### config.mk
export PLATFORM = asap7
export DESIGN_NAME = control_unit_iter
export DESIGN_NICKNAME = d
export VERILOG_FILES = /design/src/rtl/cu_pkg.sv /design/src/rtl/iter_counter.sv /design/src/rtl/control_unit_iter.sv
export SDC_FILE = /design/constraint.sdc
export NUM_CORES = 1
export LEC_CHECK = 0
export BUFFER_PORTS_ARGS = -buffer_cell BUFx2_ASAP7_75t_R
export CAP_MARGIN = 20
export CORE_MARGIN = 1
export CORE_UTILIZATION = 35
export CORNER = TC
export DETAILED_ROUTE_END_ITERATION = 8
export GPL_ROUTABILITY_DRIVEN = 0
export SETUP_SLACK_MARGIN = 10.0
export SYNTH_ARGS = -nofsm -noshare
export SYNTH_HDL_FRONTEND = slang
export SYNTH_SLANG_ARGS = --single-unit
### constraint.sdc
# times in ps, capacitances in fF
create_clock -name clk -period 190 [get_ports clk]
set_input_delay 19 -clock clk [delete_from_list [all_inputs] [get_ports clk]]
set_output_delay 19 -clock clk [all_outputs]
set_load 2 [all_outputs]
### src/rtl/cu_pkg.sv
// Shared definitions for the iterative control unit: state encoding, mode
// constants and the iteration-counter width helper.
package cu_pkg;

    localparam logic [2:0] ST_IDLE  = 3'd0;
    localparam logic [2:0] ST_LOAD  = 3'd1;
    localparam logic [2:0] ST_TEST  = 3'd2;
    localparam logic [2:0] ST_OPA   = 3'd3;
    localparam logic [2:0] ST_OPB   = 3'd4;
    localparam logic [2:0] ST_SHIFT = 3'd5;
    localparam logic [2:0] ST_FIX   = 3'd6;
    localparam logic [2:0] ST_DONE  = 3'd7;

    typedef enum logic [2:0] {
        IDLE  = ST_IDLE,
        LOAD  = ST_LOAD,
        TEST  = ST_TEST,
        OPA   = ST_OPA,
        OPB   = ST_OPB,
        SHIFT = ST_SHIFT,
        FIX   = ST_FIX,
        DONE  = ST_DONE
    } state_e;

    localparam logic OP_FULL = 1'b0;
    localparam logic OP_SKIP = 1'b1;

    // Counter width for n iterations; never narrower than one bit.
    function automatic int cw_of(input int n);
        return (n > 2) ? $clog2(n) : 1;
    endfunction

endpackage

### src/rtl/iter_counter.sv
// Iteration counter: synchronous clear, saturating increment that stops at LAST,
// and a flag marking the final iteration.
module iter_counter #(
    parameter int           W    = 3,
    parameter logic [W-1:0] LAST = '1
) (
    input  logic         clk,
    input  logic         rst_b,
    input  logic         clr,
    input  logic         inc,
    output logic [W-1:0] q,
    output logic         last
);

    logic [W-1:0] q_q;
    logic [W-1:0] q_d;

    assign last = (q_q == LAST);
    assign q    = q_q;

    always_comb begin
        q_d = q_q;
        if (clr) begin
            q_d = '0;
        end else if (inc && !last) begin
            q_d = q_q + 1'b1;
        end
    end

    always_ff @(posedge clk or negedge rst_b) begin
        if (!rst_b) begin
            q_q <= '0;
        end else begin
            q_q <= q_d;
        end
    end

endmodule

### src/rtl/control_unit_iter.sv
// Iterative datapath sequencer: LOAD, then ITER rounds of TEST/OP/SHIFT,
// then FIX and a one-cycle DONE pulse.
module control_unit_iter
    import cu_pkg::*;
#(
    parameter  int ITER = 8,
    localparam int CW   = cw_of(ITER)
) (
    input  logic          clk,
    input  logic          rst_b,
    input  logic          bgn,
    input  logic          op,
    input  logic          s,
    output logic          c0,
    output logic          c1,
    output logic          c2,
    output logic          c3,
    output logic          c4,
    output logic          c5,
    output logic          c6,
    output logic          stop,
    output logic          busy,
    output logic [CW-1:0] cnt
);

    localparam logic [CW-1:0] LAST_IDX = CW'(ITER - 1);

    state_e state_q;
    state_e state_d;
    logic   op_q;
    logic   cnt_last;

    iter_counter #(
        .W    (CW),
        .LAST (LAST_IDX)
    ) u_iter_counter (
        .clk   (clk),
        .rst_b (rst_b),
        .clr   (state_q == LOAD),
        .inc   (state_q == SHIFT),
        .q     (cnt),
        .last  (cnt_last)
    );

    always_ff @(posedge clk or negedge rst_b) begin
        if (!rst_b) begin
            state_q <= IDLE;
            op_q    <= OP_FULL;
        end else begin
            state_q <= state_d;
            if (state_q == LOAD) begin
                op_q <= op;
            end
        end
    end

    always_comb begin
        state_d = state_q;
        c0      = 1'b0;
        c1      = 1'b0;
        c2      = 1'b0;
        c3      = 1'b0;
        c4      = 1'b0;
        c5      = 1'b0;
        c6      = 1'b0;
        stop    = 1'b0;
        busy    = (state_q != IDLE);

        case (state_q)
            IDLE: begin
                if (bgn) begin
                    state_d = LOAD;
                end
            end
            LOAD: begin
                c0      = 1'b1;
                state_d = TEST;
            end
            TEST: begin
                c1 = 1'b1;
                if (s) begin
                    state_d = OPA;
                end else if (op_q == OP_FULL) begin
                    state_d = OPB;
                end else begin
                    state_d = SHIFT;
                end
            end
            OPA: begin
                c2      = 1'b1;
                state_d = SHIFT;
            end
            OPB: begin
                c2      = 1'b1;
                c3      = 1'b1;
                state_d = SHIFT;
            end
            SHIFT: begin
                c4 = 1'b1;
                // Final shift also applies the op-enable when the datapath still reports s.
                if (cnt_last) begin
                    c2      = s;
                    state_d = FIX;
                end else begin
                    state_d = TEST;
                end
            end
            FIX: begin
                c5      = 1'b1;
                state_d = DONE;
            end
            DONE: begin
                c6      = 1'b1;
                stop    = 1'b1;
                state_d = IDLE;
            end
            default: begin
                state_d = IDLE;
            end
        endcase
    end

endmodule
==> results of run 1 <==
## flip-flops by register name, indices dropped and copies added (netlist names)
name,cells
state_q,3
u_iter_counter.q,3
op_q,1
## critical path: stages (launching register included)
cell         delay [ps]
DFFASRHQNx1          59
BUFx6f               25
INVx6                 9
AND3x4               27
OR3x1                27
BUFx3                20
## layer usage
layer | global-route usage [%] | wire length [um] | part of all wire [%] | up-vias
M7 | 0 | 0 | 0 | -
M6 | 0 | 0 | 0 | 0
M5 | 1.95 | 7 | 4.1 | 0
M4 | 2.20 | 18 | 11 | 13
M3 | 10.6 | 85 | 50 | 53
M2 | 10.3 | 58 | 34 | 348
M1 | - | - | - | 264
## synth_stat cells
library cell / count
DFFASRHQNx1: 7
INVx1: 7
AO21x1: 6
AND3x1: 5
OR3x1: 4
OA21x2: 3
AND3x4: 2
BUFx6f: 2
OR4x1: 2
AND2x2: 1
AND4x1: 1
AO32x1: 1
AOI21x1: 1
AOI22x1: 1
BUFx12f: 1
BUFx2: 1
BUFx3: 1
INVx2: 1
INVx6: 1
NAND2x1: 1
NOR2x1: 1
NOR3x1: 1
OA211x2: 1
OR2x2: 1
TIEHIx1: 1
## power by group through the flow
stage / combinational [mW] / sequential [mW] / clock, mW
floorplan: 0.203 / 0.100 / 0
global placement: 0.266 / 0.0889 / 0
detailed placement: 0.267 / 0.0895 / 0
CTS: 0.373 / 0.0882 / 0.0374
global route: 0.409 / 0.0890 / 0.0411
finish: 0.396 / 0.0883 / 0.0382
## area by class of cell
class / instances / area [um^2]
inverters: 9 / 0.569
fillers: 110 / 6.98
clock buffers: 4 / 0.292
repair buffers: 40 / 4.17
multi-input cells: 32 / 3.46
tie cells: 7 / 0.306
well taps: 32 / 0.933
flip-flops and latches: 7 / 2.65
## cell families after synthesis
logic type,after synthesis,share of synthesized area [%]
buffers and inverters,14,16.5
other,1,0.605
AOI/OAI and AO/OA,13,18.3
DFF,7,36.7
and+or+nand+nor,19,27.8
## worst max-delay path by stage
stage | from | to | slack [ps]
floorplan | state_q[0] | stop | 4
global placement | state_q[2] | c2 | 7
detailed placement | state_q[1] | c2 | 5
CTS | state_q[2] | c2 | -33
global route | state_q[2] | c2 | -41
finish | state_q[2] | c2 | -35
## stage by stage
step	area, um^2	setup slack, ps
2_1_floorplan	7.52	3.56
3_3_place_gp	9.59	6.61
3_5_place_dp	9.59	5.27
4_1_cts	11.9	-33.4
5_1_grt	12.4	-41.2
6_report	12.4	-35.4
## timing repair
action                                  in CTS  in global routing
hold buffers                                 2                  0
gates cloned                                 0                  0
resized for setup                           24                  8
setup buffers                               16                  4
pin swaps                                    6                  4
endpoints found under the setup margin      13                 17
endpoints found under the hold margin        7                  0
==> reports/results.tsv, run 1 <==
stage	metric	value	unit
outcome	status	complete, but fails checks	
outcome	failed_checks	setup timing	
die	row_count	16	
die	die-area	42.8	um^2
timing	hold_violations	0	
synthesis	yosysWarnings	1	
power_and_ir_drop	leakagePower	11.5	nW
power_and_ir_drop	powerDensity	42200	nW/um^2
clocking	cts_tree	built	
run	cap_violations	0	
detailed_routing	first_pass_iters	2	
timing	period_share	119	%
clocking	cts_buffers	3	
worst_setup_path	r2r_slack	-14	ps
timing	period_minus_slack	225	ps
detailed_routing	postRouteWirelength	169	um
worst_setup_path	r2r-start	state_q[1]	
timing	skew	2.79	ps
synthesis	syn_area_per_cell	0.134	um^2
min_path	hold_class	in2async	
final_layout	final_cell_mix	BUFx3, BUFx6f, BUFx2	
clocking	clockBufferDepth	2	
final_layout	num_antenna_cells	0	
place	place.detailed.hpwl	111	um
final_layout	areaGrowthSynthToFinish	71.2	%
synthesis	synthTopCellsByArea	DFFASRHQNx1, AO21x1, AND3x1	
power_and_ir_drop	p_comb_share	75.8	%
detailed_routing	drt-wirelength-per-cell	1.29	um
clocking	clock_sinks	7	
final_layout	fin_nets	105	
clocking	htree_levels	1	
final_layout	final_common_cell	BUFx3	
timing	setup_viol	13	
die	die_y	6.55	um
timing	max_freq	4440	MHz
worst_setup_path	r2r_cells	6	
power_and_ir_drop	p_seq_share	16.9	%
synthesis	seq_area_frac_synth	36.7	%
worst_setup_path	setup.worst_path.end_class	output pin	
die	initial_core_util	37.4	%
clocking	root_buffer	BUFx2	
worst_setup_path	critPathRequiredTime	171	ps
detailed_routing	post-route-drc-count	0	
worst_setup_path	start_kind	flip-flop	
timing	slew_viol_final	0	
synthesis	synth_area	7.23	um^2
clocking	insertion_delay	38	ps
detailed_routing	routed_via_density	5.18	
synthesis	synth_seq_cells	7	
timing	grt_setup_unrepaired	yes	
power_and_ir_drop	swShare	37.4	%
global_route	grt_pass1_vias	650	
worst_setup_path	critical_path.max_fanout	7	
synthesis	synth_top_area_share	36.7	%
timing	setup_ws	-35.4	ps
worst_setup_path	criticalPathCategory	reg2out	
die	die_w	6.55	um
synthesis	post-synth-top-area-cell	DFFASRHQNx1	
power_and_ir_drop	p_int	0.327	mW
power_and_ir_drop	power_switching	0.196	mW
global_route	grt_pass1_wl	279	um
timing	relSlewSlack	89.6	%
power_and_ir_drop	pwr-share-clk	7.3	%
worst_setup_path	critical_path_arrival	206	ps
final_layout	drive_gt1_share	60.6	%
global_route	grtUsageTotal	5.13	%
clocking	clkSlewWorstSetupHoldPaths	17	ps
global_route	grt_max_degree	10	
place	io_buffers	16	
timing	tns	-265	ps
die	coreArea	19.4	um^2
die	io_pins	17	
detailed_routing	ant_nets	0	
place	placed_cells	109	
global_route	overflow	0	
synthesis	ys_types	25	
power_and_ir_drop	power	0.522	mW
worst_setup_path	r2r_end	u_iter_counter.q[2]	
timing	fin_hold_ws	5.87	ps
power_and_ir_drop	ir_drop	12500	uV
detailed_routing	num_vias	678	
detailed_routing	drt_iter0_drc	15	
final_layout	fin_util	63.9	%
final_layout	final_cells	131	
timing	max_slew.worst_pin.slew	33.2	ps
synthesis	syn_inst	54	
No activity file was read; power rests on OpenSTA's default activity.
==> run 2: changes to the inputs <==
Settings changed: TNS_END_PERCENT from default to 30.
==> run 2 against run 1 <==
The run still ends with setup timing unresolved. Via count shrank 10%. Cell area shrank 12%. Count of clock-buffer cells in the layout is the same. Wire length shrank 14%. Flip-flop and latch count is the same. Final cell count shrank 8.4%. Clock power is essentially flat. Power shrank 16%. Die area is the same. Fmax shrank 1.7%. Combinational power shrank 22%. Sequential share of layout area grew 2.9 points. Largest power group unchanged.
==> reports/results.tsv, run 2 (same netlist as run 1, synthesis figures left out) <==
stage	metric	value	unit
global_route	overflow	0	
worst_setup_path	critPathRequiredTime	171	ps
worst_setup_path	r2r_slack	-3	ps
place	place.detailed.hpwl	111	um
timing	setup_ws	-39.3	ps
worst_setup_path	start_kind	flip-flop	
die	initial_core_util	37.4	%
worst_setup_path	crit_top_cell	BUFx3	
power_and_ir_drop	powerDensity	40200	nW/um^2
final_layout	fin_nets	94	
detailed_routing	first_pass_iters	3	
worst_setup_path	crit_chain	BUFx3 > AND3x4 > OR3x1 > BUFx3	
power_and_ir_drop	power_switching	0.175	mW
die	row_count	16	
final_layout	fin_util	56.4	%
global_route	grtUsageTotal	4.58	%
clocking	htree_levels	1	
timing	setup_viol	11	
die	die_w	6.55	um
timing	fin_hold_ws	6.63	ps
worst_setup_path	crit_slowest_cell	DFFASRHQNx1	
clocking	root_buffer	BUFx2	
timing	tns	-221	ps
detailed_routing	ant_nets	0	
die	die_y	6.55	um
detailed_routing	drt-wirelength-per-cell	1.21	um
timing	period_share	121	%
final_layout	final_cell_mix	BUFx3, BUFx2, DFFASRHQNx1, TIEHIx1	
power_and_ir_drop	p_comb_share	70.2	%
global_route	grt_pass1_wl	239	um
final_layout	areaGrowthSynthToFinish	51.0	%
timing	relSlewSlack	83.4	%
power_and_ir_drop	p_int	0.264	mW
final_layout	num_antenna_cells	0	
clocking	clkSlewWorstSetupHoldPaths	16	ps
worst_setup_path	crit_family	flip-flops	
power_and_ir_drop	swShare	39.9	%
global_route	grt_max_degree	11	
worst_setup_path	critical_path_arrival	210	ps
final_layout	multiInputGateArea	3.46	um^2
global_route	m3_usage	8.07	%
min_path	hold_class	in2async	
detailed_routing	postRouteWirelength	145	um
power_and_ir_drop	leakagePower	9.11	nW
clocking	clock_sinks	7	
detailed_routing	drt_iter0_drc	10	
place	dp_slack	-1.95	ps
global_route	grt_util_m4	2.70	%
worst_setup_path	setup.worst_path.end_class	output pin	
final_layout	final_common_cell	BUFx3	
clocking	insertion_delay	37	ps
die	coreArea	19.4	um^2
timing	max_slew.worst_pin.slew	53.2	ps
die	die-area	42.8	um^2
timing	hold_violations	0	
detailed_routing	wirelength_m2	53	um
power_and_ir_drop	p_seq_share	21.2	%
detailed_routing	routed_via_density	5.06	
timing	period_minus_slack	229	ps
run	cap_violations	0	
outcome	failed_checks	setup timing	
global_route	use_m2	9.37	%
place	io_buffers	16	
power_and_ir_drop	ir_drop	12500	uV
timing	skew	1.91	ps
place	dpl_cell_area	9.65	um^2
detailed_routing	dr_wl_m4	13	um
worst_setup_path	critical_path.max_fanout	5	
die	io_pins	17	
clocking	clockBufferDepth	2	
clocking	cts_buffers	3	
timing	grt_setup_unrepaired	yes	
detailed_routing	post-route-drc-count	0	
final_layout	regArea	2.65	um^2
worst_setup_path	criticalPathCategory	reg2out	
worst_setup_path	crit_buf_inv	2	
global_route	grt_pass1_vias	593	
detailed_routing	wl_m3	70	um
outcome	status	complete, but fails checks	
global_route	top_usage_layer	M2	
detailed_routing	num_vias	607	
final_layout	fillers	127	
worst_setup_path	max_stage_delay	70	ps
clocking	cts_tree	built	
timing	max_freq	4360	MHz
power_and_ir_drop	pwr-share-clk	8.6	%
timing	slew_viol_final	0	
final_layout	drive_gt1_share	55.7	%
final_layout	final_area	10.9	um^2
-- run 2: cell types whose count changed in the layout (fill, tap and decap cells not counted) --
cell    before  now
BUFx3       21   17
BUFx6f      13    5
INVx3        1    0
BUFx2       10   11
INVx2        5    6
-- run 2: stage by stage --
stage	power [mW]	instances
finish	0.439	120
global placement	0.357	111
detailed placement	0.357	111
global route	0.456	120
CTS	0.430	119
floorplan	0.303	60
-- run 2: path summary, 6_finish.rpt --
kind / from / to / depth (start not counted)
max: state_q[1] / c2 / 4
min: rst_b / op_q / 3
max reg2reg: state_q[1] / state_q[2] / 5
min reg2reg: op_q / op_q / 2
max in group asynchronous: rst_b / state_q[1] / 3
min in group clk: bgn / state_q[0] / 3
-- run 2: per-layer routing --
metal	share of wire [%]	vias up
M7	0	-
M6	0	0
M5	5.5	0
M4	9.0	15
M3	48	37
M2	37	313
M1	-	242
-- run 2: power groups by stage --
stage	Combinational [mW]	Clock (mW)	Sequential [mW]
floorplan	0.203	0	0.100
global placement	0.262	0	0.0945
detailed placement	0.262	0	0.0949
CTS	0.298	0.0384	0.0933
global route	0.321	0.0400	0.0950
finish	0.308	0.0379	0.0930
-- run 2: area by class of cell --
cell class / count / area share, %
repair buffers: 29 / 25.0
clock buffers: 4 / 2.67
tie cells: 7 / 2.80
multi-input cells: 32 / 31.6
flip-flops and latches: 7 / 24.3
well taps: 32 / 8.54
inverters: 9 / 5.07
-- run 2: timing repair --
| item | CTS | global route |
|---|---|---|
| setup buffers | 2 | 1 |
| pin swaps | 4 | 0 |
| setup endpoints to repair | 14 | 15 |
| hold endpoints to repair | 7 | 0 |
| hold buffers | 2 | 0 |
| resized for setup | 21 | 2 |
-- run 2: tightest hold or removal path: stages --
cell and delay (ps):
BUFx2 13, BUFx2 16, BUFx2 26
==> run 3: changes to the inputs <==
Settings changed: CORE_UTILIZATION 35 to 45, MAX_ROUTING_LAYER from default to M5, PLACE_DENSITY from default to 0.72.
==> run 3 against run 2 <==
The run still ends with setup timing unresolved. Register-to-register slack improved by 4 ps. Wire length rose by 6.2%. Global-route usage rose by 2.9 points. Cell area rose by 3.7%. Critical path type unchanged. Critical endpoint unchanged.
==> reports/results.tsv, run 3 (same netlist as run 1, synthesis figures left out) <==
stage	metric	value	unit
final_layout	regArea	2.65	um^2
final_layout	multiInputGateArea	3.46	um^2
detailed_routing	routed_via_density	5.57	
detailed_routing	drt-wirelength-per-cell	1.31	um
worst_setup_path	setup.worst_path.end_class	output pin	
outcome	status	complete, but fails checks	
global_route	use_m2	12.9	%
final_layout	final_cells	118	
die	initial_core_util	48.5	%
global_route	top_usage_layer	M2	
timing	grt_setup_unrepaired	yes	
timing	hold_violations	0	
clocking	cts_tree	built	
die	die_y	6.01	um
clocking	clkSlewWorstSetupHoldPaths	18	ps
die	io_pins	17	
die	coreArea	14.9	um^2
timing	setup_ws	-35.7	ps
timing	max_slew.worst_pin.slew	48.3	ps
place	io_buffers	16	
detailed_routing	ant_nets	0	
worst_setup_path	critical_path.max_fanout	5	
clocking	root_buffer	BUFx2	
min_path	hold_class	in2async	
final_layout	fillers	86	
timing	skew	2.41	ps
place	dpl_cell_area	9.45	um^2
timing	setup_viol	9	
worst_setup_path	r2r-start	state_q[1]	
final_layout	final_cell_mix	BUFx3, BUFx2, BUFx6f	
global_route	grtUsageTotal	7.45	%
global_route	overflow	0	
clocking	cts_buffers	3	
place	placed_cells	106	
final_layout	final_common_cell	BUFx3	
power_and_ir_drop	ir_drop	10400	uV
final_layout	areaGrowthSynthToFinish	56.6	%
power_and_ir_drop	powerDensity	42700	nW/um^2
timing	relSlewSlack	84.9	%
die	die_w	6.01	um
clocking	clockBufferDepth	2	
run	cap_violations	0	
place	place.detailed.hpwl	110	um
detailed_routing	first_pass_iters	2	
worst_setup_path	r2r_cells	5	
clocking	clock_sinks	7	
global_route	grt_pass1_vias	591	
worst_setup_path	critical_path_arrival	207	ps
detailed_routing	post-route-drc-count	0	
clocking	insertion_delay	38	ps
final_layout	fin_util	76.0	%
detailed_routing	postRouteWirelength	154	um
detailed_routing	drt_iter0_drc	10	
outcome	failed_checks	setup timing	
die	die-area	36.1	um^2
worst_setup_path	r2r_end	u_iter_counter.q[2]	
final_layout	drive_gt1_share	56.7	%
global_route	grt_max_degree	10	
worst_setup_path	start_kind	flip-flop	
timing	period_share	119	%
detailed_routing	num_vias	657	
global_route	grt_pass1_wl	255	um
die	row_count	14	
timing	max_freq	4430	MHz
timing	fin_hold_ws	5.55	ps
global_route	m3_usage	11.0	%
power_and_ir_drop	power	0.484	mW
power_and_ir_drop	leakagePower	9.91	nW
global_route	grt_util_m4	2.05	%
final_layout	final_area	11.3	um^2
timing	period_minus_slack	226	ps
timing	slew_viol_final	0	
worst_setup_path	r2r_slack	0.1	ps
worst_setup_path	criticalPathCategory	reg2out	
clocking	htree_levels	1	
final_layout	fin_nets	96	
worst_setup_path	critPathRequiredTime	171	ps
final_layout	num_antenna_cells	0	
## run 3: changes by cell type in the layout (fill, tap and decap cells not counted)
cell / delta
BUFx2: +1
BUFx10: +1
INVx2: -1
BUFx6f: +4
BUFx3: -4
INVx3: +1
## run 3: repair_timing
action                                  CTS  global route
endpoints found under the hold margin     7             0
gates resized for setup                  21             5
pin swaps                                 2             2
hold buffers                              2             0
endpoints found under the setup margin   13            15
setup buffers                             5             1
## run 3: cell type report
class	count	share of cell area [%]
multi-input combinational	32	30.5
tie	7	2.70
clock buffer	4	3.73
tap	28	7.21
timing repair buffer	31	27.4
sequential	7	23.4
inverter	9	5.02
## run 3: through the flow
| step | worst slack, ps | setup TNS, ps |
|---|---|---|
| finish | -35.7 | -250 |
| detailed placement | 2.68 | 0 |
| floorplan | 3.56 | 0 |
| CTS | -36.2 | -250 |
| global route | -41.5 | -306 |
| global placement | 4.76 | 0 |
## run 3: how the worst max path moves through the flow
stage	start	to	slack [ps]
after floorplan	state_q[0]	stop	4
final	state_q[2]	c2	-36
after global routing	state_q[2]	c2	-41
after global placement	state_q[1]	c2	5
after detailed placement	state_q[1]	c2	3
after CTS	state_q[1]	c2	-36
## run 3: power by group
group / internal [mW] / total [mW] / leakage (nW) / switching, mW
combinational: 0.187 / 0.335 / 8.20 / 0.148
clock: 0.0381 / 0.0570 / 0.512 / 0.0189
sequential: 0.0745 / 0.0923 / 1.20 / 0.0178
## run 3: routing by layer
layer | part of all wire, % | wire length (um)
M6 | 0 | 0
M7 | 0 | 0
M5 | 3.2 | 5
M4 | 8.4 | 13
M2 | 37 | 57
M3 | 51 | 78
## run 3: worst max-delay path: stages (launching register included)
cell and delay (ps):
DFFASRHQNx1 60, BUFx6f 23, INVx6 8, AND3x4 27, OR3x1 27, BUFx3 20
